===== config.mk =====
export PLATFORM = asap7
export DESIGN_NAME = fetch_unit
export DESIGN_NICKNAME = d
export VERILOG_FILES = /design/src/rtl/fetch_unit.sv
export SDC_FILE = /design/constraint.sdc
export NUM_CORES = 1
export LEC_CHECK = 0
export BUFFER_PORTS_ARGS = -buffer_cell BUFx2_ASAP7_75t_R
export CAP_MARGIN = 20
export CORE_ASPECT_RATIO = 0.6
export CORE_MARGIN = 2
export CORE_UTILIZATION = 50
export CORNER = BC
export DETAILED_ROUTE_END_ITERATION = 6
export PLACE_DENSITY = 0.76
export SKIP_CTS_REPAIR_TIMING = 1
export SLEW_MARGIN = 20
export SYNTH_ARGS = -nofsm -noshare
export SYNTH_HDL_FRONTEND = slang
export SYNTH_SLANG_ARGS = --single-unit
export TNS_END_PERCENT = 50

===== constraint.sdc =====
# times in ps, capacitances in fF
create_clock -name clk -period 260 [get_ports clk]
set_input_delay 26 -clock clk [delete_from_list [all_inputs] [get_ports clk]]
set_output_delay 26 -clock clk [all_outputs]
set_load 10 [all_outputs]

===== src/rtl/fetch_unit.sv =====
// fetch_unit: instruction fetch with a two-entry queue toward decode.
//   Parameters : RESET_PC (first PC after reset), DEPTH (queue entries, only 2 supported)
//   clk, rst                          : clock, synchronous active-high reset
//   pc_addr                           : fetch address to instruction memory (= pc_q)
//   imem_instr, imem_exc_*            : combinational memory reply and access-fault tag
//   redirect_en, redirect_pc          : flush the queue and restart fetch at redirect_pc
//   id_valid, id_ready                : head handshake toward decode
//   id_instr, id_pc, id_exc_*         : head entry (NOP and zeros when the queue is empty)
//   Macro FETCH_MISALIGN_CHECK_EN     : tag fetches from pc_q[1:0]!=0 as misaligned (code 0)
module fetch_unit #(
    parameter logic [63:0] RESET_PC = 64'h0,
    parameter int          DEPTH    = 2
) (
    input  logic        clk,
    input  logic        rst,
    output logic [63:0] pc_addr,
    input  logic [31:0] imem_instr,
    input  logic        imem_exc_en,
    input  logic [3:0]  imem_exc_code,
    input  logic [63:0] imem_exc_val,
    input  logic        redirect_en,
    input  logic [63:0] redirect_pc,
    output logic        id_valid,
    input  logic        id_ready,
    output logic [31:0] id_instr,
    output logic [63:0] id_pc,
    output logic        id_exc_en,
    output logic [3:0]  id_exc_code,
    output logic [63:0] id_exc_val
);
    localparam logic [31:0] NOP  = 32'h0000_0013;
    localparam logic [1:0]  FULL = 2'(DEPTH);

    typedef enum logic {RUN, HOLD} state_t;

    typedef struct packed {
        logic [31:0] instr;
        logic [63:0] pc;
        logic        exc_en;
        logic [3:0]  exc_code;
        logic [63:0] exc_val;
    } entry_t;

    localparam entry_t EMPTY = {NOP, 64'd0, 1'b0, 4'd0, 64'd0};

    state_t      state_q, state_d;
    logic [63:0] pc_q, pc_d;
    logic [1:0]  count_q, count_d, kept;
    entry_t      head_q, head_d, tail_q, tail_d, new_e, head;
    logic        pop, push;

    always_ff @(posedge clk) begin
        state_q <= rst ? RUN : state_d;
    end

    always_comb begin
        state_d = redirect_en ? RUN : (push && new_e.exc_en) ? HOLD : state_q;
    end

    always_comb begin
        pop  = (count_q != 2'd0) && id_ready;
        push = (state_q == RUN) && !redirect_en && (count_q != FULL || pop);
    end

    // A faulting fetch carries a NOP so decode never sees the bogus word.
    always_comb begin
        new_e = imem_exc_en ? {NOP, pc_q, 1'b1, imem_exc_code, imem_exc_val}
                            : {imem_instr, pc_q, 1'b0, 4'd0, 64'd0};
`ifdef FETCH_MISALIGN_CHECK_EN
        if (pc_q[1:0] != 2'b00) new_e = {NOP, pc_q, 1'b1, 4'd0, pc_q};
`endif
    end

    // Head/tail shift queue: a pop moves the tail into the head, then a push
    // lands in the first slot left free.
    always_comb begin
        kept    = count_q - {1'b0, pop};
        head_d  = pop ? tail_q : head_q;
        tail_d  = tail_q;
        if (push && kept == 2'd0) head_d = new_e;
        if (push && kept != 2'd0) tail_d = new_e;
        count_d = redirect_en ? 2'd0 : kept + {1'b0, push};
        pc_d    = redirect_en ? redirect_pc : push ? pc_q + 64'd4 : pc_q;
    end

    always_ff @(posedge clk) begin
        if (rst) begin
            pc_q    <= RESET_PC;
            count_q <= 2'd0;
            head_q  <= EMPTY;
            tail_q  <= EMPTY;
        end else begin
            pc_q    <= pc_d;
            count_q <= count_d;
            head_q  <= head_d;
            tail_q  <= tail_d;
        end
    end

    assign pc_addr     = pc_q;
    assign id_valid    = count_q != 2'd0;
    assign head        = id_valid ? head_q : EMPTY;
    assign id_instr    = head.instr;
    assign id_pc       = head.pc;
    assign id_exc_en   = head.exc_en;
    assign id_exc_code = head.exc_code;
    assign id_exc_val  = head.exc_val;
endmodule


==> impl_metrics.ini, run 1 <==
[run_status]
status = finished, violations left
violations = negative setup slack

[finish]
multi_input_area_sq_um = 155
drive_gt1_frac = 0.515
antenna_cells = 0
area_growth_pct = 24.6
fill_cells = 2694
seq_area_sq_um = 116
fin_util = 0.634
fin_nets = 3155

[worst_setup_path]
critPathKind = reg -> out
crit_chain = AND2x4 > BUFx10 > NOR2x1 > BUFx3
reg2reg_depth = 8
critPathMaxFanout = 47
crit_path_start_kind = register
crit_arrival_ps = 264
cp.required_ps = 234
slowest_delay_ps = 49
cp_slowest_cell = DFFHQNx2
endpoint_kind = output pin
rrSetupSlack_ps = -14

[synthesis]
synth_top_area_frac = 0.389
syn-instance-count = 2392
synthesis.area_sq_um = 298
yosysWarnings = 1
synthTopCellsByArea = DFFHQNx1 39%, NAND2x1 11%, OA211x2 9.4%, NOR2x1 6.6%, BUFx2 6.5%
synth_area_leader_cell = DFFHQNx1
yosys_register_bits = 397
synthArstFlopShare = 0
ys_seq_area_frac = 0.389
synth_cell_types = 32
synth_nets = 2561
ys.flop_type = DFFHQNx1
synth_area_per_cell_sq_um = 0.125

[min_path]
hold_class = in -> reg
hold_depth = 5

[floorplanning]
die_area_sq_um = 813
coreArea_sq_um = 586
die_w_um = 35.5
initial_core_util = 0.509
rows = 69
io_pins = 399
die_h_um = 22.9

[clock_tree]
cts_made_buffers = 20
cts_buffer_depth = 3
cts.sinks = 397
clock-root-buffer = BUFx8
clkLatencyLatePin_ps = 72
clk_pin_slew_worst_paths_ps = 20
cts_tree = built
htreeDepth = 1

[timing]
final-hold-violation-count = 0
fin_crit_ps = 290
finClkSkew_ps = 8.14
maxSlewHeadroom = 0.349
hold_ws_ps = 0.00354
rsz0062_at_grt = true
setup_viol = 80
fin_ws_ps = -29.9
max_freq_mhz = 3450
tightest_slew_ps = 208
maxSlewViolCount = 0
period_share = 1.12

[drt]
wl_m4_mm = 1.11
vias = 25200
drt-total-wl_mm = 8.60
routed.top_layer = M7
wl_m3_mm = 4.02
drtIter0Drc = 749
viasPerCell = 7.93
wirelength_m2_mm = 3.03
drc = 0
ant_nets = 0
drt-wirelength-per-cell_um = 2.71
dr.pass1.iters = 6

[job]
maxCapViolations = 0

[placement]
hpwl_mm = 5.72
port_buffers = 398
gp_congestion = 0.602

[pwr]
finalPower_mw = 5.56
p_leak_nw = 257
power_density_nw_per_um2 = 15000
ir_drop_uv = 6920

[grt]
grt_pass1_vias = 21000
grt.overflow.total = 0
track_usage = 0.112
grt_max_degree = 78
grt_pass1_wl_mm = 11.9
-- Yosys cell counts, types with 8 or more instances --
cell      instances
OR5x1            14
OAI21x1          24
NOR2x1          224
OA222x2          97
OA211x2         239
AOI21x1           8
INVx1           243
AO22x1            9
AO32x1           33
AND3x1           10
BUFx2           266
AND2x2          151
DFFHQNx1        397
NAND2x1         363
OR3x1            52
OR4x1            44
OR2x2            17
AO21x1           49
OA21x2          122
-- layout make-up --
class / instances / area share
Multi-Input combinational cell: 1477 / 0.416
Clock inverter: 6 / 0.00200
Timing Repair Buffer: 847 / 0.206
Inverter: 243 / 0.0289
Sequential cell: 397 / 0.312
Tap cell: 173 / 0.0136
Clock buffer: 29 / 0.0214
-- per-layer routing --
layer / vias to the layer above / global-route usage
M7: - / 0
M6: 2 / 0
M5: 6 / 0.0361
M4: 401 / 0.0409
M3: 2119 / 0.210
M2: 13400 / 0.260
M1: 9267 / -
-- critical path: cells and delay by family (launching register included) --
family | cells | cell delay [ps]
simple gates | 2 | 44
buf+inv | 2 | 48
flops | 1 | 49
-- report_power, final --
group / switching [mW] / internal (mW)
combinational: 0.707 / 0.581
sequential: 0.0897 / 2.47
clock: 0.836 / 0.872
total: 1.63 / 3.92
-- registers in the layout, indices dropped and copies added (netlist names) --
| name | cells |
|---|---|
| state_q | 1 |
| tail_q | 165 |
| pc_addr | 64 |
| count_q | 2 |
| head_q | 165 |
-- cell families (layout without fill, tap and decap cells) --
family          count (synthesis)  after routing  share of synthesized area
compound gates                591            591                      0.242
buf+inv                       518           1125                      0.104
flops                         397            397                      0.389
xor+xnor                        7              7                    0.00377
simple gates                  879            879                      0.262
-- per-stage QoR --
stage / worst slack (ps) / cell area, sq um / std cells / setup TNS [ps]
after floorplan: 6.81 / 298 / 2392 / 0
after global placement: 15.1 / 322 / 2788 / 0
after detailed placement: 12.8 / 322 / 2788 / 0
after CTS: -39.4 / 331 / 2823 / -3472
after global routing: -26.4 / 371 / 3172 / -1539
final: -29.9 / 371 / 3172 / -791
-- cell usage in the layout (no fill, tap or decap), types with 3 or more instances in the layout --
cell type	instances
NAND2x1	361
OAI21x1	24
BUFx12f	29
INVx3	5
AND3x1	10
OR2x2	16
BUFx2	591
AOI21x1	8
NOR2x2	17
AND2x2	115
XNOR2x2	7
OR5x1	14
AO221x1	3
AO32x1	33
OR3x1	51
INVx1	241
AOI211x1	3
AND2x4	36
BUFx16f	21
BUFx8	3
OA21x2	122
AO22x1	9
BUFx4f	7
DFFHQNx1	396
BUFx3	137
AO21x1	48
OA211x2	239
OR4x1	44
OA222x2	97
BUFx6f	83
NOR2x1	207
-- final timing paths --
path,start,end
worst max register to register,count_q[1],head_q[76]
worst min-delay path,imem_exc_val[34],head_q[34]
worst max-delay path,count_q[1],id_instr[7]
worst min register to register,head_q[137],head_q[137]
(Power assumes the default switching activity.)
==> inputs of run 2 (changes only) <==
CORE_MARGIN = 1.5   (was 2)
PLACE_DENSITY = 0.86   (was 0.76)
==> run 2 against run 1 <==
Against the previous run:
- the run still ends with negative setup slack unresolved
- global-route usage up 0.58 points
- combinational power down 4%
- register-to-register slack better by 9.7 ps
- clock power up 4%
- sequential share of layout area up 0.81 points
- sequential power about the same
- final area down 2.5%
- maximum frequency down 3.4%
- clock skew about the same
- largest cell class unchanged
- largest power group unchanged
==> impl_metrics.ini, run 2 (synthesis results as in run 1) <==
[run_status]
status = finished, violations left
violations = negative setup slack

[timing]
final-hold-violation-count = 0
maxSlewViolCount = 0
fin_ws_ps = -40.0
fin_crit_ps = 300
rsz0062_at_grt = true
setup_viol = 104
period_share = 1.15
maxSlewHeadroom = 0.296
finClkSkew_ps = 8.13
max_freq_mhz = 3330
tightest_slew_ps = 225

[min_path]
hold_depth = 5
hp-start = redirect_pc[58]
hold_class = in -> reg
hold_path_end = pc_addr[58]

[drt]
drtIter0Drc = 869
drt-total-wl_mm = 8.38
viasPerCell = 8.05
drc = 0
ant_nets = 0
dr.pass1.iters = 6
vias = 25400
drt-wirelength-per-cell_um = 2.65

[job]
maxCapViolations = 0

[worst_setup_path]
crit_arrival_ps = 274
rrSetupSlack_ps = -5
crit_chain = AND2x4 > BUFx5 > NOR2x1 > BUFx2
slowest_delay_ps = 49
critPathMaxFanout = 42
r2r_start = count_q[1]
r2r_end = head_q[7]
cp.required_ps = 234
reg2reg_depth = 6
crit_path_start_kind = register
critPathKind = reg -> out
cp_slowest_cell = DFFHQNx2
endpoint_kind = output pin

[pwr]
power_density_nw_per_um2 = 15500
switching_share = 0.290
p_leak_nw = 242
combinationalPowerShare = 0.222
power_switching_mw = 1.62
p_seq_frac = 0.458
clkPwrFrac = 0.319
ir_drop_uv = 7040
p_int_mw = 3.97

[clock_tree]
clock-root-buffer = BUFx8
cts.sinks = 397
clk_pin_slew_worst_paths_ps = 18
cts_made_buffers = 20
htreeDepth = 1
clkLatencyLatePin_ps = 70
cts_buffer_depth = 3
cts_tree = built

[finish]
antenna_cells = 0
drive_gt1_frac = 0.513
fin_nets = 3142
area_growth_pct = 21.5
mostFrequentLayoutCell = BUFx2
final_cell_mix = 620 x BUFx2, 396 x DFFHQNx1, 361 x NAND2x1
fin_util = 0.617

[floorplanning]
initial_core_util = 0.508
io_pins = 399
die_h_um = 21.9
die_area_sq_um = 756
rows = 69
die_w_um = 34.5
coreArea_sq_um = 587

[placement]
pre_cts_ws_ps = 11.7
port_buffers = 398
gp_congestion = 0.615
hpwl_mm = 5.49

[grt]
grt_pass1_vias = 21200
grt_pass1_wl_mm = 11.7
grt_max_degree = 97
track_usage = 0.118
grt.overflow.total = 0
==> run 2: changes by cell type in the layout (fill, tap and decap cells not counted), moves of 4 or more <==
cell / previous run / this run
BUFx6f: 83 / 45
BUFx2: 591 / 620
BUFx12f: 29 / 2
AND2x2: 115 / 140
AND2x4: 36 / 11
BUFx3: 137 / 161
BUFx12: 1 / 5
BUFx4f: 7 / 3
==> run 2: worst max-delay path, delay by kind of cell, from the launching register on <==
family	cells	cell delay (ps)
buffers and inverters	2	57
flip-flops	1	49
AND/OR/NAND/NOR	2	44
==> run 2: power by group through the flow <==
| stage | Combinational, mW | Sequential (mW) | Clock [mW] |
|---|---|---|---|
| CTS | 1.09 | 2.56 | 1.79 |
| detailed placement | 1.08 | 2.64 | 0 |
| floorplan | 0.889 | 2.63 | 0 |
| global route | 1.28 | 2.56 | 1.85 |
| finish | 1.24 | 2.56 | 1.78 |
| global placement | 1.07 | 2.64 | 0 |
==> run 2: worst max-delay path by stage <==
stage	startpoint	endpoint	slack, ps	cells past startpoint
2_1_floorplan	pc_addr[2]	pc_addr[42]	7	8
3_3_place_gp	pc_addr[6]	pc_addr[45]	16	7
3_5_place_dp	pc_addr[6]	pc_addr[60]	12	7
4_1_cts	count_q[1]	id_instr[6]	-40	4
5_1_grt	count_q[1]	id_instr[10]	-42	4
6_report	count_q[1]	id_instr[10]	-40	4
==> run 2: routing by layer <==
layer / track usage / vias up / routed length (um)
M1: - / 9241 / -
M6: 0.00283 / 0 / 15
M3: 0.226 / 2441 / 3980
M2: 0.278 / 13300 / 2750
M7: 0 / - / 0
M5: 0.0321 / 14 / 404
M4: 0.0377 / 464 / 1230
==> run 2: through the flow <==
step	TNS (ps)	cells	hold slack [ps]	power (mW)	cell area [sq um]
after floorplan	0	2392	28.3	3.52	298
after global placement	0	2782	36.0	3.71	322
after detailed placement	0	2782	36.4	3.72	322
after CTS	-4274	2817	-34.0	5.44	331
after global routing	-2503	3159	0.884	5.70	362
final	-1685	3159	4.75	5.59	362
==> run 2: layout make-up <==
cell class | count | area, sq um
Fill cell | 2486 | 225
Multi-Input combinational cell | 1477 | 153
Timing Repair Buffer | 834 | 68.1
Inverter | 243 | 10.7
Clock inverter | 4 | 0.598
Tap cell | 173 | 5.04
Sequential cell | 397 | 116
Clock buffer | 31 | 8.56
==> inputs of run 3 (changes only) <==
SKIP_LAST_GASP = 1   (was not set)
==> run 3 against run 2 <==
Against the previous run:
- the flow still finishes with violations (negative setup slack)
- clock skew is 1.1 ps higher
- sequential share of layout area is 0.13 points higher
- global-route usage stayed put
- register-to-register slack better by 4 ps
- via count is 0.12% higher
- count of clock-buffer cells in the layout stayed put
==> impl_metrics.ini, run 3 (synthesis results as in run 1) <==
[run_status]
status = finished, violations left
violations = negative setup slack

[worst_setup_path]
critPathKind = reg -> out
critPathMaxFanout = 42
rrSetupSlack_ps = -0.8
r2r_start = count_q[1]
r2r_end = head_q[7]
crit_path_start_kind = register
crit_arrival_ps = 278
endpoint_kind = output pin
cp.required_ps = 234
critPathLaunch = count_q[1]
reg2reg_depth = 6

[drt]
drc = 0
dr.pass1.iters = 4
vias = 25400
wl_m4_mm = 1.21
routed.top_layer = M6
wirelength_m2_mm = 2.77
wl_m3_mm = 3.92
drt-wirelength-per-cell_um = 2.65
ant_nets = 0
drtIter0Drc = 860
drt-total-wl_mm = 8.36
viasPerCell = 8.06

[floorplanning]
die_w_um = 34.5
rows = 69
io_pins = 399
die_area_sq_um = 756
coreArea_sq_um = 587
initial_core_util = 0.508
die_h_um = 21.9

[job]
maxCapViolations = 0

[timing]
period_share = 1.17
fin_ws_ps = -44.4
tightest_slew_ps = 200
finClkSkew_ps = 9.26
rsz0062_at_grt = true
final-hold-violation-count = 0
maxSlewViolCount = 0
setup_viol = 110
fin_crit_ps = 304
max_freq_mhz = 3290
maxSlewHeadroom = 0.375

[clock_tree]
htreeDepth = 1
cts_buffer_depth = 3
clkLatencyLatePin_ps = 71
cts_made_buffers = 20
clk_pin_slew_worst_paths_ps = 18
cts_tree = built
cts.sinks = 397
clock-root-buffer = BUFx8

[pwr]
combinationalPowerShare = 0.222
p_leak_nw = 239
clkPwrFrac = 0.320
finalPower_mw = 5.59
p_int_mw = 3.96
power_switching_mw = 1.62
power_density_nw_per_um2 = 15500
p_seq_frac = 0.459
ir_drop_uv = 7000
switching_share = 0.291

[placement]
place_inst = 2782
hpwl_mm = 5.49
port_buffers = 398
place_area_sq_um = 322
gp_congestion = 0.615

[finish]
area_growth_pct = 21.0
final_cells = 3159
fin_nets = 3142
antenna_cells = 0
drive_gt1_frac = 0.512
final_cell_mix = 676 x BUFx2, 396 x DFFHQNx1, 362 x NAND2x1
mostFrequentLayoutCell = BUFx2
stdcell_area_sq_um = 360

[grt]
track_usage = 0.118
grt_pass1_wl_mm = 11.7
grt_max_degree = 97
grt_pass1_vias = 21200
grt.overflow.total = 0

[min_path]
hold_depth = 5
hold_class = in -> reg
hp-start = redirect_pc[58]
hold_path_end = pc_addr[58]
## run 3: worst max path at each step
stage / slack (ps) / endpoint
finish: -44 / id_instr[10]
CTS: -40 / id_instr[6]
global route: -40 / id_instr[10]
global placement: 16 / pc_addr[45]
floorplan: 7 / pc_addr[42]
detailed placement: 12 / pc_addr[60]
## run 3: area by class of cell
class | instances | area, sq um
inverter | 243 | 10.7
timing repair buffer | 834 | 66.7
fill | 2496 | 226
clock inverter | 4 | 0.598
clock buffer | 31 | 8.56
tap | 173 | 5.04
sequential | 397 | 116
multi-input combinational | 1477 | 153
## run 3: power by group through the flow
stage / clock (mW) / combinational [mW] / sequential (mW)
4_1_cts: 1.79 / 1.09 / 2.56
6_report: 1.79 / 1.24 / 2.56
5_1_grt: 1.85 / 1.27 / 2.56
2_1_floorplan: 0 / 0.889 / 2.63
3_5_place_dp: 0 / 1.08 / 2.64
3_3_place_gp: 0 / 1.07 / 2.64
## run 3: critical path, stage by stage, from the launching register on
cell and delay (ps):
DFFHQNx2 49, AND2x4 23, BUFx5 25, NOR2x1 21, BUFx2 31
## run 3: through the flow
stage,utilization,setup slack [ps],hold slack [ps],TNS (ps)
2_1_floorplan,-,6.81,28.3,0
3_3_place_gp,0.549,16.3,36.0,0
6_report,0.614,-44.4,4.18,-1657
4_1_cts,0.565,-39.7,-34.0,-4274
3_5_place_dp,0.549,11.7,36.4,0
5_1_grt,0.614,-39.6,0.852,-2575
## run 3: per-layer routing
metal	global-route usage	vias to the layer above
M1	-	9241
M2	0.278	13400
M3	0.226	2357
M4	0.0377	446
M5	0.0321	21
M6	0.00283	0
M7	0	-
